### src/rtl/exe_stage_unit.sv
// exe_stage_unit: execute stage with single-cycle ALU and iterative 32-cycle multiply/divide
module exe_stage_unit #(
  parameter int XLEN = 32
) (
  input  logic            clk,
  input  logic            rst,
  input  logic            ewreg,
  input  logic            em2reg,
  input  logic            ewmem,
  input  logic            ealuimm,
  input  logic [3:0]      ealuc,
  input  logic [4:0]      edestReg,
  input  logic [XLEN-1:0] eqa,
  input  logic [XLEN-1:0] eqb,
  input  logic [XLEN-1:0] eimm32,
  output logic            stall,
  output logic            mwreg,
  output logic            mm2reg,
  output logic            mwmem,
  output logic [4:0]      mdestReg,
  output logic [XLEN-1:0] malu,
  output logic [XLEN-1:0] mqb
);
  localparam int CW = $clog2(XLEN);
  typedef enum logic [1:0] {IDLE, BUSY, DONE} state_t;
  state_t state_q, state_d;
  logic [CW-1:0] cnt_q;
  logic [3:0] op_q;
  logic [XLEN-1:0] a_q, b_q, acc_q;
  logic [XLEN-1:0] b, alu, res;
  logic [XLEN:0] r, diff;
  logic [CW-1:0] sh;
  logic is_mc, ge, load;
  logic mwreg_q, mm2reg_q, mwmem_q;
  logic [4:0] mdest_q;
  logic [XLEN-1:0] malu_q, mqb_q;
  assign b = ealuimm ? eimm32 : eqb;
  assign sh = b[CW-1:0];
  assign is_mc = ewreg && (ealuc == 4'hC || ealuc == 4'hD || ealuc == 4'hE);
  // restoring-division step: shift next dividend bit into the partial remainder and try the subtract
  assign r = {acc_q, a_q[XLEN-1]};
  assign diff = r - {1'b0, b_q};
  assign ge = r >= {1'b0, b_q};
  // single-cycle ALU; multicycle codes reaching here (ewreg=0) and the reserved code yield 0
  always_comb begin
    alu = '0;
    case (ealuc)
      4'h0: alu = eqa + b;
      4'h1: alu = eqa - b;
      4'h2: alu = eqa & b;
      4'h3: alu = eqa | b;
      4'h4: alu = eqa ^ b;
      4'h5: alu = eqa << sh;
      4'h6: alu = eqa >> sh;
      4'h7: alu = $unsigned($signed(eqa) >>> sh);
      4'h8: alu = {{(XLEN-1){1'b0}}, $signed(eqa) < $signed(b)};
      4'h9: alu = {{(XLEN-1){1'b0}}, eqa < b};
      4'hA: alu = b << 16;
      4'hB: alu = ~(eqa | b);
      default: alu = '0;
    endcase
  end
  // state register
  always_ff @(posedge clk or posedge rst)
    if (rst) state_q <= IDLE;
    else state_q <= state_d;
  // next-state logic
  always_comb begin
    state_d = IDLE;
    case (state_q)
      IDLE: state_d = is_mc ? BUSY : IDLE;
      BUSY: state_d = (cnt_q == CW'(XLEN-1)) ? DONE : BUSY;
      default: state_d = IDLE;
    endcase
  end
  // stall output; held low during reset even if a multicycle op is presented
  always_comb begin
    stall = !rst && ((state_q == IDLE && is_mc) || state_q == BUSY);
  end
  // operand capture and one multiply/divide iteration per BUSY cycle
  always_ff @(posedge clk or posedge rst) begin
    if (rst) begin
      a_q <= '0;
      b_q <= '0;
      acc_q <= '0;
      cnt_q <= '0;
      op_q <= '0;
    end else if (state_q == IDLE && is_mc) begin
      a_q <= eqa;
      b_q <= b;
      acc_q <= '0;
      cnt_q <= '0;
      op_q <= ealuc;
    end else if (state_q == BUSY) begin
      cnt_q <= cnt_q + 1'b1;
      if (op_q == 4'hC) begin
        acc_q <= acc_q + (b_q[0] ? a_q : '0);
        a_q <= a_q << 1;
        b_q <= b_q >> 1;
      end else begin
        acc_q <= ge ? diff[XLEN-1:0] : r[XLEN-1:0];
        a_q <= {a_q[XLEN-2:0], ge};
      end
    end
  end
  // m* load real values in plain IDLE and DONE, a bubble otherwise
  assign load = (state_q == IDLE && !is_mc) || state_q == DONE;
  assign res = state_q == DONE ? (op_q == 4'hD ? a_q : acc_q) : alu;
  // EXE/MEM boundary registers
  always_ff @(posedge clk or posedge rst) begin
    if (rst) begin
      mwreg_q <= 1'b0;
      mm2reg_q <= 1'b0;
      mwmem_q <= 1'b0;
      mdest_q <= '0;
      malu_q <= '0;
      mqb_q <= '0;
    end else begin
      mwreg_q <= load && ewreg;
      mm2reg_q <= load && em2reg;
      mwmem_q <= load && ewmem;
      mdest_q <= load ? edestReg : '0;
      malu_q <= load ? res : '0;
      mqb_q <= load ? eqb : '0;
    end
  end
  assign mwreg = mwreg_q;
  assign mm2reg = mm2reg_q;
  assign mwmem = mwmem_q;
  assign mdestReg = mdest_q;
  assign malu = malu_q;
  assign mqb = mqb_q;
endmodule
### config.mk
export PLATFORM = asap7
export DESIGN_NAME = exe_stage_unit
export DESIGN_NICKNAME = d
export VERILOG_FILES = /design/src/rtl/exe_stage_unit.sv
export SDC_FILE = /design/constraint.sdc
export NUM_CORES = 1
export LEC_CHECK = 0
export BUFFER_PORTS_ARGS = -buffer_cell BUFx2_ASAP7_75t_R
export CAP_MARGIN = 40
export CORE_ASPECT_RATIO = 0.8
export CORE_UTILIZATION = 45
export CORNER = WC
export CTS_BUF_LIST = BUFx16f_ASAP7_75t_R
export CTS_CLUSTER_SIZE = 28
export DETAILED_ROUTE_END_ITERATION = 6
export GPL_ROUTABILITY_DRIVEN = 0
export PLACE_DENSITY = 0.63
export SYNTH_ARGS = -nofsm -noshare
export SYNTH_HDL_FRONTEND = slang
export SYNTH_SLANG_ARGS = --single-unit
export TNS_END_PERCENT = 10
### constraint.sdc
# times in ps, capacitances in fF
create_clock -name clk -period 1466 [get_ports clk]
set_clock_uncertainty 5 [all_clocks]
set_input_delay 73.3 -clock clk [delete_from_list [all_inputs] [get_ports clk]]
set_output_delay 73.3 -clock clk [all_outputs]
set_load 5 [all_outputs]
Word-level counts from Yosys, hierarchy flattened
Cells that the tools add are included.

Bits in registers: 179. Bits of input ports: 111.

Reductions and logical operators: 18. Bitwise operators: 4. Multiplexer cells: 23. Order comparisons: 3. Shifts and indexed selects: 3. Add/subtract/negate cells: 5. Equal/unequal tests: 19.

Operator list (count): 2-to-1 mux 32 bit (15); case mux 32 bit (12 select lines) (1); adder 32 bit (2); < comparator 32 bit (2); subtractor 32 bit (2); equality test 4 bit (second input constant) (9); greater-or-equal comparator 33 x 32 -> 1 bit (1); AND 32 bit (1); inverter 32 bit (1); OR 32 bit (1); << shifter 32 x 5 -> 32 bit (1); >> shifter 32 x 5 -> 32 bit (1); >>> shifter 32 x 5 -> 32 bit (1); bitwise XOR 32 bit (1); equality test 4 x 3 -> 1 bit (second input constant) (4); 2-to-1 mux 5 bit (3); equality test 4 x 2 -> 1 bit (second input constant) (2); logical AND 1 bit (7); adder 5 x 1 -> 5 bit (second input constant) (1); equality test 5 bit (second input constant) (1); equality test 4 x 1 -> 1 bit (second input constant) (1); zero test 4 bit (1); logical OR 1 bit (4); case mux 2 bit (2 select lines) (1); other kinds (8) (11).

Longest topological paths before layout
Gate-level depths: netlist of run 1.

Word-level depth: 8. Depth in mapped cells: 23. Gate-level depth less buffers: 16.

Least setup slack after synthesis of run 1
No wires, ideal clock.

Path kind: in2out. Start point: input rst. End point: output stall. Data required time: 1387.7 ps. Cell stages on the path: 2. Buffers on the path: 0. Arrival time: 1106.7 ps. Setup slack: 281.0 ps. Path through: INVx1 > AND2x2.

Cells in the longest elaborated chain, start to end: 2.

RTL lines: from (decl) (RTL line 6) `input logic rst,`; zero test 1 bit (no line); logical AND 1 bit (RTL line 78) `stall = !rst && ((state_q == IDLE && is_mc) || state_q == BUSY);`; to (decl) (RTL line 16) `output logic stall,`.

No other way between the ends.

Worst setup path in the final report of run 1
Start point: register a_q[31]. End point: register acc_q[22].

Cells in the longest elaborated chain, start to end: 5. Elaborated cells on any way between the ends: 6. Those cells by class: add/sub: 1; order compare: 1; mux: 4.

RTL lines: from (decl) (RTL line 29) `logic [XLEN-1:0] a_q, b_q, acc_q;`; from (signal assigned) (RTL line 89) `a_q <= eqa;`; from (signal assigned) (RTL line 98) `a_q <= a_q << 1;`; from (signal assigned) (RTL line 102) `a_q <= {a_q[XLEN-2:0], ge};`; subtractor 32 bit or greater-or-equal comparator 33 x 32 -> 1 bit (tied branches) (RTL line 42, 43); 2-to-1 mux 32 bit * (RTL line 101) `acc_q <= ge ? diff[XLEN-1:0] : r[XLEN-1:0];`; 2-to-1 mux 32 bit * (RTL line 96) `if (op_q == 4'hC) begin`; 2-to-1 mux 32 bit * (RTL line 94) `end else if (state_q == BUSY) begin`; 2-to-1 mux 32 bit * (RTL line 88) `end else if (state_q == IDLE && is_mc) begin`; to (signal assigned) (RTL line 97) `acc_q <= acc_q + (b_q[0] ? a_q : '0);`; to (signal assigned) (RTL line 101); to (decl) (RTL line 29).

Mark *: on every way between the ends. The rest lies on a longest branch, timed or not. The select of a mux whose other input is x is not followed. A chain may end at the register's enable or synchronous reset.

==> results of run 1 <==
## layer usage
| layer | share of wire (%) | vias to the layer above | GRT usage [%] | wire, um |
|---|---|---|---|---|
| M7 | 0 | - | 0 | 0 |
| M2 | 36 | 17875 | 37.29 | 4412 |
| M6 | 0.43 | 0 | 0.4708 | 53 |
| M5 | 2.0 | 14 | 2.407 | 244 |
| M3 | 42 | 3251 | 26.24 | 5178 |
| M4 | 19 | 273 | 8.543 | 2316 |
| M1 | - | 11205 | - | - |
## per-stage QoR
step	utilization [%]	hold WS, ps
finish	47.88	18.17
global route	47.88	18.96
CTS	47.88	1.310
detailed placement	46.65	96.58
global placement	46.65	96.63
floorplan	-	69.99
## synthesized netlist by cell type, types with 4 or more instances
cell type    instances
XNOR2x2            186
DFFASRHQNx1        179
OA222x2             31
OA22x2               8
OA31x2               8
AO221x1             85
AO21x1             445
OR3x1               87
AOI22x1              4
AND4x1              23
NOR2x1             128
AO31x2               7
OR5x1               11
NOR3x1               6
AO32x1              59
OR2x2               96
AND3x1             125
BUFx3               20
XOR2x2              42
MAJx2              106
BUFx6f               5
BUFx2              279
FAx1                 5
AO22x1              22
OR4x1               23
OA211x2            161
AND2x2             340
AOI221x1             6
AOI21x1             38
OAI21x1             35
OAI22x1              5
OA21x2             141
AOI211x1             8
NAND2x1            149
XNOR2x1              6
INVx1              264
AO211x2              8
## worst paths after layout
| kind | to | slack, ps | cells past startpoint |
|---|---|---|---|
| max | acc_q[22] | 457 | 17 |
| min | mqb[4] | 18 | 3 |
| max reg2reg | acc_q[22] | 457 | 17 |
| min reg2reg | op_q[1] | 98 | 2 |
| max in group asynchronous | a_q[2] | 1058 | 5 |
| min in group asynchronous | cnt_q[2] | 28 | 3 |
## cell families (layout without fill, tap and decap cells)
group | after synthesis | in the layout | share of synthesized area (%)
other | 1 | 179 | 0.01202
buffers and inverters | 575 | 554 | 9.716
xor gates and xnor gates | 234 | 234 | 10.34
AOI/OAI and AO/OA | 1075 | 1075 | 32.74
adders and majority gates | 111 | 111 | 4.103
DFF | 179 | 179 | 18.65
and+or+nand+nor | 996 | 996 | 24.45
## cell type report
cell class / instances / area [sq um]
multi-input combinational: 2416 / 260.7
tie: 179 / 7.829
tap: 233 / 6.794
clock inverter: 15 / 2.172
clock buffer: 17 / 5.453
timing repair buffer: 256 / 19.22
fill: 4256 / 415.6
inverter: 266 / 11.72
sequential: 179 / 67.86
## sequential cells by signal, indices dropped and copies added, names as in the netlist
signal    cells
malu         32
mm2reg        1
cnt_q         5
mwmem         1
op_q          4
b_q          32
state_q       2
mwreg         1
mqb          32
acc_q        32
mdestReg      5
a_q          32
## repair_timing
action                                  CTS  global route
hold buffers                             30             0
endpoints found under the setup margin    0             0
gates resized for setup                   0             0
endpoints found under the hold margin    47             0
## power breakdown
part / total (uW) / switching (uW) / internal [uW]
clock: 122 / 54.8 / 67.5
sequential: 226 / 71.0 / 155
combinational: 830 / 383 / 443
total: 1180 / 509 / 665
## worst reg2reg max path: cells and delay by family, from the launching register on
| kind | cells | stage delay, ps |
|---|---|---|
| AO/OA/AOI/OAI | 7 | 396 |
| XOR/XNOR | 1 | 52 |
| adder cells (fa/ha/maj) | 4 | 200 |
| buffers and inverters | 3 | 174 |
| flip-flops | 1 | 85 |
| AND/OR/NAND/NOR | 2 | 86 |
==> flow_summary.ini, run 1 <==
[sta]
fin_crit_sh_pct = 68.84
tightest_slew_ps = 256.6
tns_ps = 0
setup-violations-final = 0
slew_headroom_pct = 19.82
worst_slack_ps = 456.8
drv_slew = 0
hold_viol = 0
layout_min_cycle_time_ps = 1009
clock.fmax_ghz = 0.9909
rsz0062_at_grt = false

[detailed_routing]
drt.antenna.violating_nets = 0
drt-vias-per-instance = 9.160
drc_errors = 0
drtIter0Drc = 1007
routed_wl_um = 12210
vias = 32618
wl_per_cell_um = 3.427
drt_first_pass_iters = 4

[pwr]
p_total_uw = 1178
p_leak_uw = 4.164
powerDensity_nw_per_um2 = 3087
vdd_drop_max_v = 0.001618

[critical_path]
slowest_stage = AO21x2
path_max_fanout = 25
startpoint_type = flop
path_buf_inv = 3
cp_data_required_time_ps = 1540
critPathArrivalTime_ps = 1083
crit_type = flop to flop
cp_cell_sequence = BUFx2 > AND2x2 > FAx1 > INVx1 > FAx1 > MAJx2 > MAJx2 > AO21x1 > AO31x2 > AO221x1 > AO221x1 > AO21x2 > BUFx2 > AND2x2 > XNOR2x2 > AO32x1 > AO21x1
max_stage_delay_ps = 94
regToRegStartpoint = a_q[31]
cp_top_family = compound AO/OA/AOI/OAI gates
cp-startpoint = a_q[31]
endpoint_kind = flop

[synthesis]
ys.flop_type = DFFASRHQNx1
synth_warnings = 1
seq_area_frac_synth_pct = 18.65
synth_area_per_cell_sq_um = 0.1148
yosysTopAreaCell = DFFASRHQNx1
yosys-top-cells-area = DFFASRHQNx1, AO21x1, XNOR2x2
netlist_area_sq_um = 363.9
async_reset_ff_share_pct = 100.0
ys_ff_latch = 179
syn_inst = 3171
synth_cell_types = 48
yosysTopAreaCellShare_pct = 18.65

[placement]
dp_hpwl_um = 9555
post-place-cells = 3499
dpl_cell_area_sq_um = 371.9
pre_cts_ws_ps = 435.0
port_buffers = 183

[floorplanning]
die_area_sq_um = 927.1
core-area_sq_um = 797.3
die_w_um = 33.79
rows = 93
start_util_pct = 45.64
io_pins = 184
die_h_um = 27.44

[hold_path]
hold_start = eqb[4]
hp-class = input pin to flop

[status]
status = complete, no violations

[clock_tree]
insertion_delay_ps = 95
postCtsSetupBuffers = 0
cts_tree = built
cts_sinks = 179
cts_buffer_depth = 2
clkTransAtPathRegs_ps = 21
numCtsBuffers = 17
htreeDepth = 4
clock-root-buffer = BUFx16f

[finish]
instances_no_fill = 3561
final_cell_mix = AO21x1, AND2x2, INVx1
drive_above_1_share_pct = 43.00
fin_nets = 3431
area_growth_pct = 4.892
design_area_sq_um = 381.7
final_common_cell = AO21x1
n_antenna_cell = 0

[grt]
grt_pass1_wl_um = 17230
grtUsageTotal_pct = 15.13
grt_max_degree = 73
grt_overflow = 0
grt_pass1_vias = 27251

[run]
max_cap_violations = 0
(Power assumes the default switching activity.)
==> run 2, diff against run 1 <==
--- a/config.mk
+++ b/config.mk
@@ -14,7 +14,7 @@
 export CTS_CLUSTER_SIZE = 28
 export DETAILED_ROUTE_END_ITERATION = 6
 export GPL_ROUTABILITY_DRIVEN = 0
-export PLACE_DENSITY = 0.63
+export PLACE_DENSITY = 0.66
 export SYNTH_ARGS = -nofsm -noshare
 export SYNTH_HDL_FRONTEND = slang
 export SYNTH_SLANG_ARGS = --single-unit
==> constraint.sdc (replaced) <==
# times in ps, capacitances in fF
create_clock -name clk -period 915 [get_ports clk]
set_clock_uncertainty 5 [all_clocks]
set_input_delay 45.75 -clock clk [delete_from_list [all_inputs] [get_ports clk]]
set_output_delay 45.75 -clock clk [all_outputs]
set_load 5 [all_outputs]
==> run 2 against run 1 <==
Effect of this change: flip-flop and latch count unchanged; maximum frequency up 13%; setup slack worse by 440 ps; via count up 0.74%; non-clock buffer count up 94; total power up 64%; clock power up 64%; register-to-register slack worse by 440 ps.
==> flow_summary.ini, run 2 (synthesized netlist as in run 1, its figures left out) <==
[critical_path]
cp_data_required_time_ps = 971
max_stage_delay_ps = 107
cp_top_family = simple AND/OR/NAND/NOR gates
cp_cell_sequence = BUFx5 > BUFx6f > NOR2x1 > XNOR2x2 > AO32x1 > AND2x2 > AND4x1 > AO22x1 > AOI21x1 > OR4x1 > OA211x2 > NAND3x1 > AND4x1 > OR3x1
path_max_fanout = 71
crit_top_cell = AND4x1
slowest_stage = DFFASRHQNx1
r2r_slack_ps = 21
rr_endpoint = acc_q[30]
rr_worst_depth = 14
critPathArrivalTime_ps = 950
path_buf_inv = 2
crit_type = flop to flop
startpoint_type = flop
regToRegStartpoint = b_q[0]
endpoint_kind = flop

[finish]
final_cell_mix = AO21x1, AND2x2, BUFx2
area_growth_pct = 7.396
design_area_sq_um = 390.8
drive_above_1_share_pct = 44.68
n_fill_cell = 4381
final_util_pct = 49.02
final_common_cell = AO21x1
fin_nets = 3525
instances_no_fill = 3655
n_antenna_cell = 0

[clock_tree]
numCtsBuffers = 17
cts_buffer_depth = 2
clock-root-buffer = BUFx16f
htreeDepth = 4
cts_tree = built
insertion_delay_ps = 95
clkTransAtPathRegs_ps = 21
cts_sinks = 179

[detailed_routing]
routed_wl_um = 12160
drtIter0Drc = 992
drt.antenna.violating_nets = 0
drt-vias-per-instance = 8.990
drc_errors = 0
wl_per_cell_um = 3.327
vias = 32860
drt_first_pass_iters = 6

[sta]
tightest_slew_ps = 270.2
layout_min_cycle_time_ps = 893.8
slew_headroom_pct = 15.56
drv_slew = 0
worst_slack_ps = 21.25
fin_crit_sh_pct = 97.68
clock.fmax_ghz = 1.119
rsz0062_at_grt = false
hold_viol = 0
setup-violations-final = 0

[grt]
grt_max_degree = 72
grtUsageTotal_pct = 15.07
grt_overflow = 0
grt_pass1_vias = 26711
grt_pass1_wl_um = 17080

[placement]
pre_cts_ws_ps = 21.21
port_buffers = 183
dpl_cell_area_sq_um = 377.3
dp_hpwl_um = 9589
post-place-cells = 3556

[pwr]
p_leak_uw = 4.308
powerDensity_nw_per_um2 = 4938
vdd_drop_max_v = 0.002669
p_total_uw = 1930

[floorplanning]
io_pins = 184
core-area_sq_um = 797.3
rows = 93
die_h_um = 27.44
die_area_sq_um = 927.1
start_util_pct = 45.64
die_w_um = 33.79

[hold_path]
hp-class = input pin to asynchronous set/reset pin

[run]
max_cap_violations = 0

[status]
status = complete, no violations
==> run 2: worst register-to-register path, stage delays in order, from the launching register on <==
cell and delay (ps):
DFFASRHQNx1 107, BUFx5 73, BUFx6f 90, NOR2x1 87, XNOR2x2 57, AO32x1 40
AND2x2 33, AND4x1 45, AO22x1 62, AOI21x1 40, OR4x1 61, OA211x2 57
NAND3x1 30, AND4x1 48, OR3x1 26
==> run 2: metrics by stage <==
step | hold slack, ps | TNS [ps]
2_1_floorplan | 42.44 | -969.8
4_1_cts | 9.893 | 0
3_5_place_dp | 69.15 | 0
3_3_place_gp | 68.92 | 0
6_report | 18.35 | 0
5_1_grt | 15.34 | 0
==> run 2: how the worst max path moves through the flow <==
stage | startpoint | end | depth (start not counted)
after floorplan | b_q[0] | acc_q[20] | 22
after global placement | b_q[0] | acc_q[16] | 17
after detailed placement | b_q[0] | acc_q[16] | 17
after CTS | b_q[0] | acc_q[16] | 17
after global routing | b_q[0] | acc_q[30] | 14
final | b_q[0] | acc_q[30] | 14
==> run 2: repair_timing <==
item | in CTS | in global routing
gates resized for setup | 0 | 2
setup buffers | 0 | 1
hold buffers | 66 | 0
setup endpoints to repair | 0 | 9
hold endpoints to repair | 59 | 0
==> run 2: power by group <==
group	leakage [uW]	internal [uW]	switching [uW]
Combinational	3.79	734	639
Clock	0.150	109	91.0
Sequential	0.373	248	105
==> run 2: final cells by class <==
| cell class | instances | area [sq um] | share of cell area, % |
|---|---|---|---|
| Multi-Input combinational cell | 2416 | 261.0 | 66.79 |
| Clock buffer | 17 | 5.453 | 1.395 |
| Timing Repair Buffer | 350 | 26.99 | 6.905 |
| Sequential cell | 179 | 67.86 | 17.36 |
| Clock inverter | 15 | 3.062 | 0.7834 |
| Tap cell | 233 | 6.794 | 1.738 |
| Tie cell | 179 | 7.829 | 2.003 |
| Inverter | 266 | 11.81 | 3.022 |
==> run 2: layer usage <==
layer	wire length (um)	part of all wire, %	track usage, %
M2	4370	36	37.09
M3	5032	41	25.47
M4	2432	20	9.451
M5	204	1.7	2.091
M6	121	0.99	1.001
M7	0	0	0
==> run 3, diff against run 2 <==
--- a/config.mk
+++ b/config.mk
@@ -5,6 +5,7 @@
 export SDC_FILE = /design/constraint.sdc
 export NUM_CORES = 1
 export LEC_CHECK = 0
+export ABC_AREA = 1
 export BUFFER_PORTS_ARGS = -buffer_cell BUFx2_ASAP7_75t_R
 export CAP_MARGIN = 40
 export CORE_ASPECT_RATIO = 0.8
@@ -14,7 +15,7 @@
 export CTS_CLUSTER_SIZE = 28
 export DETAILED_ROUTE_END_ITERATION = 6
 export GPL_ROUTABILITY_DRIVEN = 0
-export PLACE_DENSITY = 0.66
+export PLACE_DENSITY = 0.65
 export SYNTH_ARGS = -nofsm -noshare
 export SYNTH_HDL_FRONTEND = slang
 export SYNTH_SLANG_ARGS = --single-unit
==> constraint.sdc (replaced) <==
# times in ps, capacitances in fF
create_clock -name clk -period 915 [get_ports clk]
set_clock_uncertainty 5 [all_clocks]
set_input_delay 91.5 -clock clk [delete_from_list [all_inputs] [get_ports clk]]
set_output_delay 91.5 -clock clk [all_outputs]
set_load 5 [all_outputs]
==> run 3 against run 2 <==
Effect of this change: area after synthesis grew 19%; clock-buffer cell count is the same; die area grew 18%; sequential share of layout area shrank 2.6 points; clock power grew 2%; sequential power shrank 9.1%; worst hold slack gained 3.9 ps; core utilization shrank 0.97 points; first-iteration DRC count shrank 24%; wire length grew 22%; synthesized cell count grew 27%; cell area grew 17%.
==> flow_summary.ini, run 3 <==
[synthesis]
synth_warnings = 1
netlist_area_sq_um = 434.3
synthTopCellsByCount = INVx1, NAND2x1, OAI21x1, AOI21x1, NOR2x1
ys_ff_latch = 179
yosysTopAreaCell = DFFASRHQNx1
async_reset_ff_share_pct = 100.0
synth_cell_types = 51
yosys.cell_count.top_type = INVx1
yosysTopAreaCellShare_pct = 15.62
ys.flop_type = DFFASRHQNx1
syn_inst = 4017
seq_area_frac_synth_pct = 15.62
yosys-top-cells-area = DFFASRHQNx1, OAI21x1, AOI21x1
synth_area_per_cell_sq_um = 0.1081

[pwr]
p_total_uw = 1998
powerDensity_nw_per_um2 = 4355
p_leak_uw = 4.637
vdd_drop_max_v = 0.002605

[sta]
drv_slew = 0
hold_viol = 0
rsz0062_at_grt = false
fin_crit_sh_pct = 90.73
tightest_slew_ps = 271.7
tns_ps = 0
clock.fmax_ghz = 1.205
layout_min_cycle_time_ps = 830.1
slew_headroom_pct = 15.08
setup-violations-final = 0
hold_slack_ps = 22.24

[clock_tree]
clock-root-buffer = BUFx16f
cts_hold_buf = 0
numCtsBuffers = 17
cts_sinks = 179
cts-resized-gates = 0
cts_tree = built
insertion_delay_ps = 95
postCtsSetupBuffers = 0
clkTransAtPathRegs_ps = 22
cts_buffer_depth = 2
htreeDepth = 4

[detailed_routing]
drt.antenna.violating_nets = 0
m3_length_um = 6478
wl_per_cell_um = 3.269
routed_wl_um = 14850
vias = 38491
drt-vias-per-instance = 8.473
drc_errors = 0
drtIter0Drc = 758
wl_m4_um = 2881
routedLengthm2_um = 5154
drt_first_pass_iters = 4

[finish]
final_cell_mix = INVx1, NAND2x1, OAI21x1
final_common_cell = INVx1
area_growth_pct = 5.616
n_antenna_cell = 0
drive_above_1_share_pct = 19.69
instances_no_fill = 4543
fin_nets = 4390

[critical_path]
cp-startpoint = a_q[31]
startpoint_type = flop
path_buf_inv = 4
critPathArrivalTime_ps = 874
cp_cell_sequence = INVx1 > NOR2x1 > FAx1 > INVx1 > FAx1 > INVx1 > NOR2x1 > OAI21x1 > OAI21x1 > NAND2x1 > NAND2x1 > AOI21x1 > BUFx3 > OA21x2 > AOI21x1 > OAI22x1
crit_type = flop to flop
max_stage_delay_ps = 109
regToRegStartpoint = a_q[31]
crit_top_cell = INVx1
slowest_stage = DFFASRHQNx1
cp_top_family = compound AO/OA/AOI/OAI gates
endpoint_kind = flop
path_max_fanout = 17
cp_data_required_time_ps = 959

[grt]
grt_max_degree = 70
grt_pass1_vias = 31486
grtUsageTotal_pct = 15.83
grt_pass1_wl_um = 20680
grt_overflow = 0

[placement]
post-place-cells = 4511
port_buffers = 183
dp_hpwl_um = 12260

[run]
max_cap_violations = 0

[hold_path]
hold_start = edestReg[3]
hp-class = input pin to flop

[status]
status = complete, no violations

[floorplanning]
die_h_um = 29.79
io_pins = 184
start_util_pct = 45.49
die_w_um = 36.73
rows = 102
die_area_sq_um = 1094
core-area_sq_um = 954.8
[run 3: changes by cell type after synthesis, moves of 53 or more]
| cell | change |
|---|---|
| AND2x2 | -162 |
| AO21x1 | -112 |
| AO221x1 | -53 |
| AOI21x1 | +407 |
| BUFx2 | -151 |
| INVx1 | +314 |
| MAJx2 | -67 |
| NAND2x1 | +372 |
| NOR2x1 | +286 |
| OA211x2 | -154 |
| OAI21x1 | +420 |
| OR2x2 | -87 |
| XNOR2x2 | -162 |
[run 3: area by class of cell]
class                           count  area (sq um)
Fill cell                        5296         496.0
Multi-Input combinational cell   3041         320.7
Sequential cell                   179         67.86
Inverter                          604         27.15
Timing Repair Buffer              252         19.52
Tie cell                          179         7.829
Tap cell                          256         7.465
Clock buffer                       17         5.453
Clock inverter                     15         2.712
[run 3: metrics by stage]
| step | worst slack (ps) | cell area, sq um | util (%) |
|---|---|---|---|
| global route | 66.89 | 458.7 | 48.05 |
| finish | 84.85 | 458.7 | 48.05 |
| detailed placement | 101.2 | 450.6 | 47.19 |
| CTS | 112.7 | 458.7 | 48.05 |
| global placement | 106.6 | 450.6 | 47.19 |
| floorplan | 158.9 | 442.1 | - |
[run 3: power by group]
part / switching (uW) / internal (uW)
logic: 893 / 575
registers: 73.1 / 247
clock network: 95.0 / 109
[run 3: metal layers]
metal | vias to the layer above | share of wire (%) | track usage, %
M1 | 13532 | - | -
M2 | 21055 | 35 | 37.37
M3 | 3516 | 44 | 28.68
M4 | 345 | 19 | 9.518
M5 | 37 | 1.8 | 2.200
M6 | 6 | 0.30 | 0.1857
M7 | - | 0.15 | 0.1368
[run 3: cells by family (layout without fill, tap and decap cells)]
logic type | after synthesis | in the layout | synth area share [%]
adder cells (fa/ha/maj) | 44 | 44 | 1.413
XOR/XNOR | 76 | 76 | 2.810
AO/OA/AOI/OAI | 1478 | 1478 | 38.24
AND/OR/NAND/NOR | 1443 | 1443 | 31.38
buffers and inverters | 796 | 888 | 10.52
flip-flops | 179 | 179 | 15.62
other | 1 | 179 | 0.01007
[run 3: worst paths after layout]
path | endpoint | slack (ps) | depth (start not counted)
max in group asynchronous | b_q[20] | 639 | 3
worst min-delay path | mdestReg[3] | 22 | 2
worst min register to register | op_q[3] | 79 | 1
worst max-delay path | acc_q[3] | 85 | 16
worst max register to register | acc_q[3] | 85 | 16
min in group asynchronous | malu[5] | 23 | 2
